$ cat config.mk
export PLATFORM = ihp-sg13g2
export DESIGN_NAME = partition_sweep_meter
export DESIGN_NICKNAME = d
export VERILOG_FILES = /design/src/rtl/partition_sweep_pkg.sv /design/src/rtl/sweep_err_accum.sv /design/src/rtl/partition_sweep_meter.sv
export SDC_FILE = /design/constraint.sdc
export NUM_CORES = 1
export LEC_CHECK = 0
export ABC_AREA = 1
export BUFFER_PORTS_ARGS = -buffer_cell sg13g2_buf_1
export CORE_MARGIN = 20
export CORE_UTILIZATION = 38
export CTS_CLUSTER_DIAMETER = 60
export CTS_CLUSTER_SIZE = 8
export DETAILED_ROUTE_END_ITERATION = 7
export PLACE_DENSITY = 0.63
export SYNTH_ARGS = -nofsm -noshare
export SYNTH_HDL_FRONTEND = slang
export SYNTH_HIERARCHICAL = 1
export SYNTH_SLANG_ARGS = --single-unit
$ cat constraint.sdc
create_clock -name clk -period 1.6 [get_ports clk]
set_input_delay 0.16 -clock clk [delete_from_list [all_inputs] [get_ports clk]]
set_output_delay 0.16 -clock clk [all_outputs]
set_load 0.005 [all_outputs]
$ cat src/rtl/partition_sweep_pkg.sv
// Shared state encoding and result-width helpers for the partition sweep meter.
package partition_sweep_pkg;

  typedef enum logic [1:0] {StIdle, StSweep, StDrain, StDone} sweep_state_e;

  function automatic int unsigned err_width(input int unsigned ni);
    return ni + 1;
  endfunction

  function automatic int unsigned hd_width(input int unsigned ni, input int unsigned no);
    return ni + $clog2(no) + 1;
  endfunction

  function automatic int unsigned aed_width(input int unsigned ni, input int unsigned no);
    return ni + no;
  endfunction

endpackage

$ cat src/rtl/sweep_err_accum.sv
// Per-sample error metrics between exact and approximate partition outputs,
// accumulated into registers with synchronous clear and sample enable.
module sweep_err_accum
  import partition_sweep_pkg::*;
#(
  parameter int unsigned NI = 7,
  parameter int unsigned NO = 4
) (
  input  logic                         clk,
  input  logic                         rst_n,
  input  logic                         clear,
  input  logic                         en,
  input  logic [NO-1:0]                po_exact,
  input  logic [NO-1:0]                po_approx,
  output logic [err_width(NI)-1:0]     err_cnt,
  output logic [hd_width(NI, NO)-1:0]  hd_sum,
  output logic [aed_width(NI, NO)-1:0] aed_sum,
  output logic [NO-1:0]                max_aed
);

  localparam int unsigned EW = err_width(NI);
  localparam int unsigned HW = hd_width(NI, NO);
  localparam int unsigned AW = aed_width(NI, NO);
  localparam int unsigned PW = $clog2(NO + 1);

  logic [NO-1:0] diff;
  logic [NO-1:0] abs_err;
  logic [PW-1:0] pop;

  logic [EW-1:0] err_q;
  logic [HW-1:0] hd_q;
  logic [AW-1:0] aed_q;
  logic [NO-1:0] max_q;

  always_comb begin
    diff    = po_exact ^ po_approx;
    abs_err = (po_exact >= po_approx) ? (po_exact - po_approx) : (po_approx - po_exact);
    pop     = '0;
    for (int i = 0; i < NO; i++) begin
      pop = pop + PW'(diff[i]);
    end
  end

  always_ff @(posedge clk or negedge rst_n) begin
    if (!rst_n) begin
      err_q <= '0;
      hd_q  <= '0;
      aed_q <= '0;
      max_q <= '0;
    end else if (clear) begin
      err_q <= '0;
      hd_q  <= '0;
      aed_q <= '0;
      max_q <= '0;
    end else if (en) begin
      err_q <= err_q + EW'(diff != '0);
      hd_q  <= hd_q + HW'(pop);
      aed_q <= aed_q + AW'(abs_err);
      if (abs_err > max_q) begin
        max_q <= abs_err;
      end
    end
  end

  assign err_cnt = err_q;
  assign hd_sum  = hd_q;
  assign aed_sum = aed_q;
  assign max_aed = max_q;

endmodule

$ cat src/rtl/partition_sweep_meter.sv
// Exhaustively sweeps all 2^NI partition inputs and accumulates the error
// metrics between exact and approximate outputs returned LAT cycles later.
module partition_sweep_meter
  import partition_sweep_pkg::*;
#(
  parameter int unsigned NI  = 7,
  parameter int unsigned NO  = 4,
  parameter int unsigned LAT = 0
) (
  input  logic                         clk,
  input  logic                         rst_n,
  input  logic                         start,
  input  logic                         abort,
  output logic [NI-1:0]                pi_out,
  input  logic [NO-1:0]                po_exact,
  input  logic [NO-1:0]                po_approx,
  output logic                         busy,
  output logic                         done,
  output logic [err_width(NI)-1:0]     err_cnt,
  output logic [hd_width(NI, NO)-1:0]  hd_sum,
  output logic [aed_width(NI, NO)-1:0] aed_sum,
  output logic [NO-1:0]                max_aed
);

  localparam int unsigned DW = (LAT > 1) ? $clog2(LAT) : 1;

  sweep_state_e  state_q;
  logic [NI-1:0] pi_q;
  logic [DW-1:0] drain_q;
  logic          busy_q;
  logic          done_q;

  logic issue;
  logic sample_valid;
  logic acc_clear;
  logic acc_en;

  assign issue     = (state_q == StSweep);
  assign acc_clear = ((state_q == StIdle) || (state_q == StDone)) && start && !abort;
  assign acc_en    = sample_valid && ((state_q == StSweep) || (state_q == StDrain));

  always_ff @(posedge clk or negedge rst_n) begin
    if (!rst_n) begin
      state_q <= StIdle;
      pi_q    <= '0;
      drain_q <= '0;
      busy_q  <= 1'b0;
      done_q  <= 1'b0;
    end else if (abort) begin
      state_q <= StIdle;
      pi_q    <= '0;
      drain_q <= '0;
      busy_q  <= 1'b0;
      done_q  <= 1'b0;
    end else begin
      unique case (state_q)
        StIdle, StDone: begin
          if (start) begin
            state_q <= StSweep;
            pi_q    <= '0;
            busy_q  <= 1'b1;
            done_q  <= 1'b0;
          end
        end
        StSweep: begin
          // Wraps to zero after the last vector and stays there.
          pi_q <= pi_q + NI'(1);
          if (pi_q == '1) begin
            if (LAT > 0) begin
              state_q <= StDrain;
              drain_q <= '0;
            end else begin
              state_q <= StDone;
              busy_q  <= 1'b0;
              done_q  <= 1'b1;
            end
          end
        end
        StDrain: begin
          if (drain_q == DW'(LAT - 1)) begin
            state_q <= StDone;
            busy_q  <= 1'b0;
            done_q  <= 1'b1;
          end else begin
            drain_q <= drain_q + DW'(1);
          end
        end
        default: state_q <= StIdle;
      endcase
    end
  end

  // Valid bit travels alongside each issued vector through the partition latency.
  if (LAT == 0) begin : g_no_pipe
    assign sample_valid = issue;
  end else begin : g_pipe
    logic [LAT-1:0] vpipe_q;
    always_ff @(posedge clk or negedge rst_n) begin
      if (!rst_n) begin
        vpipe_q <= '0;
      end else if (abort) begin
        vpipe_q <= '0;
      end else begin
        vpipe_q <= LAT'({vpipe_q, issue});
      end
    end
    assign sample_valid = vpipe_q[LAT-1];
  end

  sweep_err_accum #(
    .NI(NI),
    .NO(NO)
  ) u_accum (
    .clk      (clk),
    .rst_n    (rst_n),
    .clear    (acc_clear),
    .en       (acc_en),
    .po_exact (po_exact),
    .po_approx(po_approx),
    .err_cnt  (err_cnt),
    .hd_sum   (hd_sum),
    .aed_sum  (aed_sum),
    .max_aed  (max_aed)
  );

  assign pi_out = pi_q;
  assign busy   = busy_q;
  assign done   = done_q;

endmodule

## Word-level counts from Yosys, hierarchy flattened

Cells that the tools add are included.
W data, S select, Z words.

- Add/subtract/negate cells: 10
- Order comparisons: 2
- Equal/unequal tests: 7
- Muxes and demuxes: 31
- Bitwise logic cells: 1
- Reductions and logical operators: 16

Operators with widths:

| kind | count |
|---|---|
| $mux W11 | 2 |
| $mux W10 | 2 |
| $mux W4 | 4 |
| $mux W8 | 2 |
| $mux W7 | 2 |
| $pmux W7 S2 | 1 |
| $add A11 B4 Y11 | 1 |
| $mux W1 | 11 |
| $add A10 B3 Y10 | 1 |
| $add A8 B1 Y8 | 1 |
| $mux W2 | 4 |
| $sub A4 B4 Y4 | 2 |
| $add A7 B1 Y7 const B | 1 |
| $eq A7 B7 Y1 const B | 1 |
| $add A3 B1 Y3 | 2 |
| $ne A3 B3 Y1 const B | 2 |
| $pmux W1 S3 | 2 |
| $pmux W2 S3 | 1 |
| $reduce_bool A2 Y1 | 3 |
| $eq A2 B2 Y1 const B | 2 |
| $ge A4 B4 Y1 | 1 |
| $gt A4 B4 Y1 | 1 |
| $reduce_and A2 Y1 | 2 |
| $reduce_bool A4 Y1 | 1 |
| other kinds (12) | 15 |

- Flip-flop bits (word level): 45
- Input bits: 12
- Output and inout bits: 42
- Logic and storage cells: 76

## Longest topological paths before layout

Gate-level depths: netlist of run 1.

- Word-level depth: 7
- Mapped depth: 20
- Mapped depth without buffers: 20

## By module

Netlist of run 1, hierarchy kept.

By module, submodules not included:

| module | times used | cells an instance | area an instance (µm²) | sequential area each (µm²) |
|---|---|---|---|---|
| sweep_err_accum | 1 | 261 | 3534.4 | 1616.6 |
| partition_sweep_meter | 1 | 71 | 1055.9 | 538.9 |

## Worst setup path after synthesis of run 1

Ideal clock, no wire load.

- Path type: in2reg
- Start: in po_exact[0]
- End: reg u_accum.hd_q[9] (netlist: u_accum/hd_sum[9])
- Setup time: 0.119 ns
- Arrival: 1.467 ns
- Required time: 1.481 ns
- Path slack: 0.014 ns
- Stages on the path: 18
- Path buffers: 0
- Cells stage by stage: inv_2 -> nand2_2 -> nand2_2 -> xnor2_1 -> xnor2_1 -> xnor2_1 -> nor2_2 -> nor2_2 -> nor2_2 -> nor2b_2 -> nor3_2 -> nand2_2 -> nor2b_2 -> nand2_2 -> nor3_2 -> nand3_1 -> nand2_1 -> nor2_1

- Cells in the longest elaborated chain, start to end: 7

Ends and longest elaborated chain:

| element | line | text |
|---|---|---|
| start, declared | partition_sweep_meter.sv:15 | `input logic [NO-1:0] po_exact,` |
| $xor A4 B4 Y4 | sweep_err_accum.sv:36 | `diff = po_exact ^ po_approx;` |
| $add A1 B1 Y2 | sweep_err_accum.sv:40 | `pop = pop + PW'(diff[i]);` |
| $add A3 B1 Y3 (2 in series) | sweep_err_accum.sv:40 |  |
| $add A10 B3 Y10 | sweep_err_accum.sv:57 | `hd_q <= hd_q + HW'(pop);` |
| $mux W10 | sweep_err_accum.sv:55 | `end else if (en) begin` |
| $mux W10 | sweep_err_accum.sv:50 | `end else if (clear) begin` |
| end signal, assigned | sweep_err_accum.sv:57 |  |
| end, declared | sweep_err_accum.sv:31 | `logic [HW-1:0] hd_q;` |

Every way passes these cells. The select of a mux whose other input is x is not followed.
A chain may end at the register's enable or synchronous reset.

## Final worst setup path of run 1

- Start: in po_approx[0]
- End: reg u_accum.aed_q[10] (netlist: u_accum/aed_sum[10])

- Cells in the longest elaborated chain, start to end: 5
- Elaborated cells between the ends (all ways): 7
- Those cells by class: 3 x add/sub; 1 x order compare; 3 x mux

Ends and longest elaborated chain:

| element | line | text |
|---|---|---|
| start, declared | partition_sweep_meter.sv:16 | `input logic [NO-1:0] po_approx,` |
| $sub A4 B4 Y4 / $ge A4 B4 Y1 (equally long branches) | sweep_err_accum.sv:37 | `abs_err = (po_exact >= po_approx) ? (po_exact - po_approx) : (po_approx - po_exact);` |
| $mux W4 (*) | sweep_err_accum.sv:37 |  |
| $add A11 B4 Y11 (*) | sweep_err_accum.sv:58 | `aed_q <= aed_q + AW'(abs_err);` |
| $mux W11 (*) | sweep_err_accum.sv:55 |  |
| $mux W11 (*) | sweep_err_accum.sv:50 |  |
| end signal, assigned | sweep_err_accum.sv:58 |  |
| end, declared | sweep_err_accum.sv:32 | `logic [AW-1:0] aed_q;` |

Every way passes the cells marked *; elsewhere a longest branch is shown, timed or not. The select of a mux whose other input is x is not followed.

==> results.md, run 1 <==
- Max-slew violations: 0
- Multi-input logic area: ~2100 um^2
- Die width: ~150 um
- Initial antenna violation count: 0
- Peak VDD IR: around 9.6 mV
- Crit. Startpoint: po_approx[0]
- H-tree Lvls: 3
- Worst-Margin Slew: roughly 0.23 ns
- Status: completed
- CP Class: in -> reg
- CTS tree: done
- P_sw: approximately 1.0 mW
- Die Area: approximately 22000 um^2
- Synth Area per Inst: 13.83 um^2
- Final hold violation count: 0
- Final instance area: around 5700 um^2
- DRT iter0 DRCs: about 110
- P per Cell Area: roughly 640 nW/um^2
- # IOs: 54
- First-pass GRT wire length: approximately 14 mm
- DRT antenna net count: 0
- Leakage Power: 388.1 nW
- Post-Route WL: between 8 and 9 mm
- Clock net sink count: 44
- Routed length per instance: just under 20 um
- DIE HEIGHT: around 150 um
- Mapped Cells: approximately 330
- Maxcap violations: 0
- Grt ovf: 0
- Sequential Power Share: between 50% and 60%
- Vias: ~2400
- Final setup vio count: 0
- Vias in the first global route: about 2400
- Switch share: between 20% and 30%
- Min Tclk post-route: approximately 1.6 ns
- Cell Count, Final, Fillers Out: roughly 460
- # rows: 28
- Clock Skew: 0.005224 ns
- Post-synthesis sequential area ratio: between 40% and 50%
- Starting Density: about two fifths
- R2R cell count: 15
- CP arrival: ~1.7 ns
- Fmax: about 630 MHz
- Clk pin slew, worst setup/hold paths: 0.05 ns
- Cell area after synthesis: roughly 4600 um^2
- CTS max path bufs: 2
- Fill cells: ~720
- Worst relative slew slack: 90.75%
- Hold slack final: around 0.093 ns
- Drt drc: 0
- TAP cells: 0
- Reg-to-Reg Start: u_accum/hd_sum[0]
- Synth warnings: 4
- Final worst setup slack: approximately 0.019 ns
- Seq. cell area: between 2000 and 2500 um^2
- GPL Wtd Cong: 0.5162
- Synth top area share: a little under half
- Yosys top cell by area: dfrbpq_1
- Distinct cells, synth: 25
- Worst Setup End Kind: flop
- First-pass iteration count of the detailed router: 4
- Max-fanout violation count: 0
- N_diodes: 0
- Skew-Pair Late Insertion Delay: ~0.23 ns
- Req. time, crit path: approximately 1.7 ns
- CTS buffer count: 9
- Pre-CTS WS: -0.2127 ns
- Post-DP HPWL: ~7 mm
- Crit path to: u_accum/aed_sum[10]
- IO buf count: 53
- Pin count of the biggest net entering global routing: 9
- Top cells by area, synth: dfrbpq_1 (47%), nand2_1 (9.2%), inv_1 (6.2%), nor2_1 (5.1%), a21oi_1 (3.8%)
- Core area: ~12000 um^2
- Flop and latch count out of synthesis: 44
- Post-Route Utilization: between 40% and 50%
- Dpl cell area: 5369 um^2
- Hold Crit Depth: 2
- Syn nets: around 340
- Internal reg-to-reg setup slack: ~0.060 ns
- Clk root buf: buf_4
- Hold Path Class: in -> reg
- Share of cells above drive strength 1: between 15 and 20%
- Total GRT Usage: 5.611%
- Worst Setup Start Kind: input pin
- Worst-path maximum fanout: 4
- RSZ-0062 raised after global routing: true
- P_int: 2.602 mW
- Clk network pwr share: 12.5%
- Layout Nets: between 400 and 500
- Setup TNS: 0 ns
- Layout area overhead: 24.19%
- Power Total: 3.647 mW
- Worst r2r dst: u_accum/hd_sum[9]
- Final period util: 98.80%
- Placed insts: between 400 and 500
- Comb pwr share: 32.3%
- Routed vias/inst: 5.293
==> cells in the mapped netlist, drive strengths merged <==
cell type,count
and3,1
nand2,71
xor2,2
nor2b,11
o21ai,17
nand3,17
nand4,2
inv,58
a21oi,19
nand2b,7
nand3b,6
a221oi,1
nor3,23
nor4,2
buf,2
nor2,41
a22oi,2
xnor2,6
dfrbpq,44
==> sequential cells by signal, indices dropped and copies added (netlist names) <==
name and count:
drain_q 1, u_accum/hd_sum 10, u_accum/aed_sum 11, done 1, u_accum/err_cnt 8, busy 1
u_accum/max_aed 4, pi_out 7, state_q 1
==> worst max-delay path: stages <==
cell and delay, ns:
buf_1 0.07, inv_2 0.03, nand2_2 0.05, buf_1 0.08, a21oi_1 0.08, nand3_1 0.12, nand2_1 0.09, nand2_2 0.07
nand2_2 0.04, xnor2_1 0.09, nor2b_2 0.13, nor2b_2 0.04, nor2b_2 0.06, nor2b_2 0.05, nor3_2 0.14, nand2_2 0.09
nor2_2 0.11, nand3_1 0.09, nor2b_1 0.08
==> placed cells by master, fill, tap and decap left out <==
cell	instances
nand2_2	22
nor4_1	2
and3_1	1
a21oi_1	19
nand3_1	17
nand2b_1	6
inv_2	9
nor3_1	16
nand3b_1	6
buf_4	10
buf_2	2
nor2b_2	6
dfrbpq_1	43
buf_1	108
nor2_2	11
nor2b_1	5
xnor2_1	6
xor2_1	2
nor2_1	30
nor3_2	7
nand4_1	2
inv_1	53
dfrbpq_2	1
a22oi_1	2
a221oi_1	1
nand2_1	49
buf_8	4
o21ai_1	17
nand2b_2	1
==> area by class of cell <==
cell class | instances | share of cell area [%]
Inverter | 58 | 5.824
Sequential cell | 44 | 37.84
Timing Repair Buffer | 115 | 15.98
Multi-Input combinational cell | 228 | 37.68
Clock inverter | 4 | 0.3819
Clock buffer | 9 | 2.292
==> power by group through the flow <==
stage / combinational, mW / clock [mW] / sequential, mW
after floorplan: 0.703 / 0 / 2.02
after global placement: 1.13 / 0 / 2.03
after detailed placement: 1.15 / 0 / 2.04
after CTS: 1.16 / 0.472 / 2.02
after global routing: 1.34 / 0.518 / 2.04
final: 1.18 / 0.457 / 2.01
==> kinds of logic after synthesis <==
family          after synthesis  synth area share, %
compound gates               39                7.904
xor+xnor                      8                2.530
buf+inv                      60                7.431
flops                        44                46.96
simple gates                181                35.18
==> metal layers <==
| layer | up-vias | wire length, um | track usage (%) |
|---|---|---|---|
| Metal1 | 1336 | - | - |
| Metal2 | 1049 | 4877 | 14.29 |
| Metal3 | 39 | 3820 | 8.794 |
| Metal4 | 0 | 181 | 0 |
| Metal5 | - | 0 | 0 |
==> how the worst min path moves through the flow <==
stage          slack [ns]    endpoint  startpoint
2_1_floorplan        0.21     drain_q       abort
4_1_cts              0.09     drain_q       abort
3_3_place_gp         0.28  state_q[0]  state_q[0]
6_report             0.09     drain_q       abort
3_5_place_dp         0.29  state_q[0]  state_q[0]
5_1_grt              0.07     drain_q       abort
==> what timing repair did <==
action | CTS | global route
endpoints found under the hold margin | 0 | 0
hold buffers | 0 | 0
gates resized for setup | 0 | 26
setup buffers | 0 | 7
endpoints found under the setup margin | 0 | 11
Note: power is estimated with default switching activity, not from simulation.
==> run 2, diff against run 1 <==
ABC_AREA = 0   (was 1)
==> run 2 against run 1 <==
Net effect: the flow now finishes with violations (setup timing); non-clock buffer count grew 20; register-to-register slack improved by 0.07 ns; sequential power fell by 8%; global-route usage up 0.15 points; first-iteration DRC count up 22%; final cell count shrank 2.4%; combinational power is 39% lower; largest cell class is now multi-input gates.
==> results.md, run 2 <==
- Worst-path maximum fanout: 8 (was 4)
- Die Area: 23320 um^2 (was 22470 um^2)
- Top cell types by occurrence after synthesis: nor2_1 (48), dfrbpq_1 (44), a21oi_1 (22), inv_1 (22) (was nand2_1 (58), inv_1 (52), dfrbpq_1 (44))
- H-tree Lvls: 3 (unchanged)
- Die width: 152.7 um (was 149.9 um)
- Routed length per instance: 21.15 um (was 19.38 um)
- Pin count of the biggest net entering global routing: 9 (unchanged)
- Share of cells above drive strength 1: 11.86% (was 15.94%)
- Req. time, crit path: 1.71 ns (was 1.72 ns)
- First-pass GRT wire length: 15.75 mm (was 14.41 mm)
- Layout Nets: 457 (was 468)
- Placed insts: 428 (was 438)
- Distinct cells, synth: 35 (was 25)
- First-pass iteration count of the detailed router: 4 (unchanged)
- Starting Density: 39.20% (was 39.63%)
- Vias: 2447 (was 2424)
- Flop and latch count out of synthesis: 44 (unchanged)
- Mapped Cells: 307 (was 332)
- Failing checks: setup timing
- Dpl cell area: 5706 um^2 (was 5369 um^2)
- Clock net sink count: 44 (unchanged)
- Status: complete, but fails checks (was completed)
- Core area: 12310 um^2 (was 11580 um^2)
- CTS buffer count: 9 (unchanged)
- Clk root buf: buf_4 (unchanged)
- Final period util: 103.1% (was 98.80%)
- R2R cell count: 9 (was 15)
- CP Class: in -> reg (unchanged)
- IO buf count: 53 (unchanged)
- Synth top area share: 44.66% (was 46.96%)
- Skew-Pair Late Insertion Delay: 0.24 ns (was 0.23 ns)
- Total GRT Usage: 5.766% (was 5.611%)
- Most frequent cells in the layout: buf_1 (121), nor2_1 (44), dfrbpq_1 (44) (was buf_1 (108), inv_1 (53), nand2_1 (49))
- Worst Setup End Kind: flop (unchanged)
- DRT iter0 DRCs: 137 (was 112)
- Worst Setup Start Kind: input pin (unchanged)
- CP arrival: 1.76 ns (was 1.70 ns)
- Worst relative slew slack: 89.10% (was 90.75%)
- Post-CTS Hold Buffers: 0 (unchanged)
- Max-slew violations: 0 (unchanged)
- Post-Route WL: 9.452 mm (was 8.878 mm)
- Drt drc: 0 (unchanged)
- Hold Path Class: in -> reg (unchanged)
- Grt ovf: 0 (unchanged)
- Synth warnings: 4 (unchanged)
- Metal3 Usage GRT: 8.915% (was 8.794%)
- Fmax: 606.0 MHz (was 632.6 MHz)
- CTS max path bufs: 2 (unchanged)
- Final instance area: 6084 um^2 (was 5701 um^2)
- Vias in the first global route: 2632 (was 2437)
- P per Cell Area: 499.0 nW/um^2 (was 639.8 nW/um^2)
- Seq. cell area: 2156 um^2 (was 2157 um^2)
- Layout area overhead: 26.05% (was 24.19%)
- Fill cells: 746 (was 718)
- GPL Wtd Cong: 0.5061 (was 0.5162)
- DIE HEIGHT: 152.7 um (was 149.9 um)
- Initial antenna violation count: 0 (unchanged)
- Internal reg-to-reg setup slack: 0.13 ns (was 0.06 ns)
- GRT Metal2 Usage: 14.87% (was 14.29%)
- Maxcap violations: 0 (unchanged)
- Cell area after synthesis: 4826 um^2 (was 4590 um^2)
- N_diodes: 0 (unchanged)
- Leakage Power: 411.3 nW (was 388.1 nW)
- Pre-CTS WS: -0.3184 ns (was -0.2127 ns)
- # IOs: 54 (unchanged)
- Clock Skew: 0.008342 ns (was 0.005224 ns)
- Clk pin slew, worst setup/hold paths: 0.05 ns (about the same)
- Synth Area per Inst: 15.72 um^2 (was 13.83 um^2)
- Worst r2r dst: u_accum/hd_sum[9] (unchanged)
- Post-synthesis sequential area ratio: 44.66% (was 46.96%)
- # rows: 29 (was 28)
- Power Total: 3.036 mW (was 3.647 mW)
- Leading cell type in the layout, fill and taps excluded: buf_1 (unchanged)
- DRT antenna net count: 0 (unchanged)
- Multi-input logic area: 2547 um^2 (was 2148 um^2)
- CTS tree: done (unchanged)
- Count leader, synth: nor2_1 (was nand2_1)
- Final setup vio count: 6 (was 0)
- Global Route Metal4 Usage: 0% (unchanged)
- Peak VDD IR: 4.141 mV (was 9.577 mV)
- GRT busiest layer: Metal2 (unchanged)
- Max-fanout violation count: 0 (unchanged)
- Hold Crit Depth: 2 (unchanged)
- Final worst setup slack: -0.05009 ns (was 0.01920 ns)
- Post-DP HPWL: 7.529 mm (was 7.149 mm)
- Worst-Margin Slew: 0.2734 ns (was 0.2318 ns)
- Worst Hold End: state_q[0] (was drain_q)
- Max reg flops: 11 (unchanged)
- Yosys top cell by area: dfrbpq_1 (unchanged)
- Cell Count, Final, Fillers Out: 447 (was 458)
- Hold wc startpoint: abort (unchanged)
- Top_reg_cell synth: dfrbpq_1 (unchanged)
- Syn nets: 319 (was 344)
- Min Tclk post-route: 1.650 ns (was 1.581 ns)
- Top cells by area, synth: dfrbpq_1 (45%), nor2_1 (7.2%), xnor2_1 (5.7%), xor2_1 (4.2%), a21oi_1 (4.1%) (was dfrbpq_1 (47%), nand2_1 (9.2%), inv_1 (6.2%), nor2_1 (5.1%), a21oi_1 (3.8%))
- Routed vias/inst: 5.474 (was 5.293)
- Final hold violation count: 0 (unchanged)
- TAP cells: 0 (unchanged)
- Reg-to-Reg Start: state_q[0] (was u_accum/hd_sum[0])
- RSZ-0062 raised after global routing: true (unchanged)
-- run 2: changes by cell type after synthesis, sizes merged, moves of 7 or more --
cell and delta:
nand2 -55, nand3 -7, nor3 -16, xnor2 +13
xor2 +12, mux2 +11, inv -35, nor2 +7
-- run 2: logic make-up after synthesis --
logic type	count (synthesis)	share of synthesized area, %
flip-flops	44	44.66
buffers and inverters	31	4.925
XOR/XNOR	33	9.925
AO/OA/AOI/OAI	57	11.91
AND/OR/NAND/NOR	131	24.40
multiplexers	11	4.173
-- run 2: what timing repair did --
item,4_1_cts,5_1_grt
gates resized for setup,2,26
pin swaps,5,21
setup buffers,2,4
endpoints found under the setup margin,7,17
-- run 2: how the worst max path moves through the flow --
stage / start / slack (ns) / end
final: po_exact[2] / -0.05 / u_accum/aed_sum[5]
after global routing: po_exact[2] / -0.14 / u_accum/aed_sum[5]
after CTS: po_exact[3] / 0.004 / u_accum/aed_sum[5]
after detailed placement: po_exact[3] / -0.32 / u_accum/aed_sum[5]
after global placement: po_approx[0] / -0.26 / u_accum/aed_sum[6]
after floorplan: po_approx[2] / -0.15 / u_accum/aed_sum[9]
-- run 2: cell type report --
class | count | area share (%)
Clock inverter | 4 | 0.3579
Clock buffer | 9 | 2.147
Sequential cell | 44 | 35.43
Multi-Input combinational cell | 232 | 41.87
Inverter | 23 | 2.147
Timing Repair Buffer | 135 | 18.04
-- run 2: critical path: stages --
cell	delay [ns]
buf_2	0.06
xor2_1	0.15
nor2_1	0.07
a221oi_1	0.18
mux2_2	0.22
xnor2_1	0.09
buf_2	0.10
a21oi_2	0.11
nor4_2	0.07
nor4_2	0.21
buf_4	0.18
o21ai_1	0.08
a21oi_1	0.09
-- run 2: metal layers --
metal	vias to the layer above	share of wire, %	wire, um
Metal2	1070	55	5241
Metal5	-	0	0
Metal1	1353	-	-
Metal4	0	0.89	84
Metal3	24	44	4126
-- run 2: report_power, final --
part	internal, mW	switching [mW]
logic	0.358	0.356
clock network	0.214	0.257
registers	1.74	0.110
total	2.31	0.723
-- run 2: through the flow --
| stage | utilization, % | hold slack, ns | TNS [ns] |
|---|---|---|---|
| finish | 49.41 | 0.09646 | -0.1184 |
| global route | 49.41 | 0.06976 | -1.001 |
| CTS | 47.76 | 0.07763 | 0 |
| detailed placement | 46.35 | 0.3113 | -3.869 |
| global placement | 46.35 | 0.3041 | -2.704 |
| floorplan | - | 0.2570 | -0.8617 |
==> run 3, diff against run 2 <==
CELL_PAD_IN_SITES_DETAIL_PLACEMENT = 1   (was not set)
CELL_PAD_IN_SITES_GLOBAL_PLACEMENT = 2   (was not set)
CORE_UTILIZATION = 33   (was 38)
PLACE_DENSITY = 0.8   (was 0.63)
==> run 3 against run 2 <==
Net effect: the flow now finishes without violations; clock skew down 0.0037 ns; routed wire length up 11%; largest power group unchanged; design area up 0.57%; register-to-register slack worse by 0.04 ns; fmax up 3.2%; critical path depth unchanged; critical path type unchanged; via count up 1.3%.
==> results.md, run 3 (synthesis results as in run 2) <==
- Fmax: 625.4 MHz (was 606.0 MHz)
- DIE HEIGHT: 160.9 um (was 152.7 um)
- Share of cells above drive strength 1: 12.78% (was 11.86%)
- Crit-path slowest cell: and4_1 (was mux2_2)
- Routed length per instance: 23.21 um (was 21.15 um)
- Post-Route Utilization: 43.34% (was 49.41%)
- Layout Nets: 464 (was 457)
- Dpl cell area: 5755 um^2 (was 5706 um^2)
- P per Cell Area: 498.4 nW/um^2 (was 499.0 nW/um^2)
- Drt drc: 0 (unchanged)
- Req. time, crit path: 1.70 ns (was 1.71 ns)
- CTS tree: done (unchanged)
- CP peak stage delay: 0.19 ns (was 0.22 ns)
- Final setup vio count: 0 (was 6)
- DRT iter0 DRCs: 98 (was 137)
- Vias: 2480 (was 2447)
- GPL Wtd Cong: 0.5235 (was 0.5061)
- Worst Setup Start Kind: input pin (unchanged)
- Worst-path maximum fanout: 4 (was 8)
- Vias in the first global route: 2689 (was 2632)
- Skew-Pair Late Insertion Delay: 0.23 ns (was 0.24 ns)
- IO buf count: 53 (unchanged)
- TAP cells: 0 (unchanged)
- Worst path bufs/invs: 3 (unchanged)
- Most frequent cells in the layout: buf_1 (125), dfrbpq_1 (44), nor2_1 (43) (was buf_1 (121), nor2_1 (44), dfrbpq_1 (44))
- Clock net sink count: 44 (unchanged)
- Max-fanout violation count: 0 (unchanged)
- Final period util: 99.94% (was 103.1%)
- N_diodes: 0 (unchanged)
- Clk pin slew, worst setup/hold paths: 0.05 ns (about the same)
- Critical path's top delay family: simple AND/OR/NAND/NOR gates (was compound AO/OA/AOI/OAI gates)
- Pin count of the biggest net entering global routing: 9 (unchanged)
- Post-DP HPWL: 8.521 mm (was 7.529 mm)
- Leakage Power: 479.4 nW (was 411.3 nW)
- Final instance area: 6118 um^2 (was 6084 um^2)
- Min Tclk post-route: 1.599 ns (was 1.650 ns)
- Hold Path Class: in -> reg (unchanged)
- Die Area: 25900 um^2 (was 23320 um^2)
- Worst relative slew slack: 88.92% (was 89.10%)
- First-pass GRT wire length: 17.22 mm (was 15.75 mm)
- CP Class: in -> reg (unchanged)
- # IOs: 54 (unchanged)
- Max reg flops: 11 (unchanged)
- Worst Setup End Kind: flop (unchanged)
- CP arrival: 1.70 ns (was 1.76 ns)
- Grt ovf: 0 (unchanged)
- RSZ-0062 raised after global routing: true (unchanged)
- Setup TNS: 0 ns (was -0.1184 ns)
- Core area: 14120 um^2 (was 12310 um^2)
- Clock Skew: 0.004632 ns (was 0.008342 ns)
- H-tree Lvls: 3 (unchanged)
- Die width: 160.9 um (was 152.7 um)
- CTS buffer count: 9 (unchanged)
- Pre-CTS WS: -0.3468 ns (was -0.3184 ns)
- # rows: 31 (was 29)
- Final hold violation count: 0 (unchanged)
- Layout area overhead: 26.77% (was 26.05%)
- Routed vias/inst: 5.463 (was 5.474)
- DRT antenna net count: 0 (unchanged)
- Post-Route WL: 10.54 mm (was 9.452 mm)
- Initial antenna violation count: 0 (unchanged)
- Peak VDD IR: 3.508 mV (was 4.141 mV)
- CTS max path bufs: 2 (unchanged)
- Final worst setup slack: 0.0009305 ns (was -0.05009 ns)
- Hold slack final: 0.08820 ns (was 0.09646 ns)
- Status: completed (was complete, but fails checks)
- Worst-Margin Slew: 0.2779 ns (was 0.2734 ns)
- Starting Density: 34.19% (was 39.20%)
- Leading cell type in the layout, fill and taps excluded: buf_1 (unchanged)
- Crit path cell chain: buf_16, buf_1, xor2_1, buf_2, a21oi_2, o21ai_1, a21oi_2, nor4_2, and2_2, and4_1, nand3_1, xor2_1, nor2_1 (was buf_2, xor2_1, nor2_1, a221oi_1, mux2_2, xnor2_1, buf_2, a21oi_2, nor4_2, nor4_2, buf_4, o21ai_1, a21oi_1)
- Maxcap violations: 0 (unchanged)
- Total GRT Usage: 5.676% (was 5.766%)
- Clk root buf: buf_4 (unchanged)
- First-pass iteration count of the detailed router: 4 (unchanged)
- Max-slew violations: 0 (unchanged)
[run 3: cell count changes in the layout (fill, tap and decap cells not counted), sizes merged]
cell / change
buf: +7
[run 3: where the power goes]
part	internal (mW)	switching [mW]
logic	0.356	0.365
clock network	0.215	0.258
registers	1.74	0.115
total	2.31	0.738
[run 3: per-stage QoR]
stage          power [mW]  instances
2_1_floorplan       2.265        307
3_3_place_gp        2.541        433
3_5_place_dp        2.567        433
4_1_cts             3.061        448
5_1_grt             3.232        454
6_report            3.049        454
[run 3: worst paths after layout]
path / start / end / slack (ns) / depth (start not counted)
setup reg to reg: u_accum/hd_sum[0] / u_accum/hd_sum[9] / 0.09 / 9
min in group asynchronous: rst_n / u_accum/err_cnt[4] / 0.20 / 1
max in group asynchronous: rst_n / u_accum/aed_sum[8] / 0.97 / 3
setup / recovery: po_approx[0] / u_accum/hd_sum[9] / 0.0009 / 13
hold reg to reg: drain_q / drain_q / 0.33 / 2
hold / removal: abort / done / 0.09 / 2
[run 3: final cells by class]
class	instances	area (um^2)
multi-input combinational	232	2562
sequential	44	2156
clock buffer	9	130.6
timing repair buffer	142	1118
inverter	23	130.6
fill	1047	8000
clock inverter	4	21.77
[run 3: what timing repair did]
| item | in CTS | in global routing |
|---|---|---|
| setup endpoints to repair | 8 | 19 |
| resized for setup | 13 | 16 |
| hold buffers | 0 | 0 |
| pin swaps | 8 | 27 |
| setup buffers | 2 | 7 |
[run 3: per-layer routing]
metal	up-vias	wire length (um)	track usage, %
Metal2	1110	5990	14.73
Metal4	0	9	0
Metal3	4	4536	8.693
Metal5	-	0	0
Metal1	1366	-	-
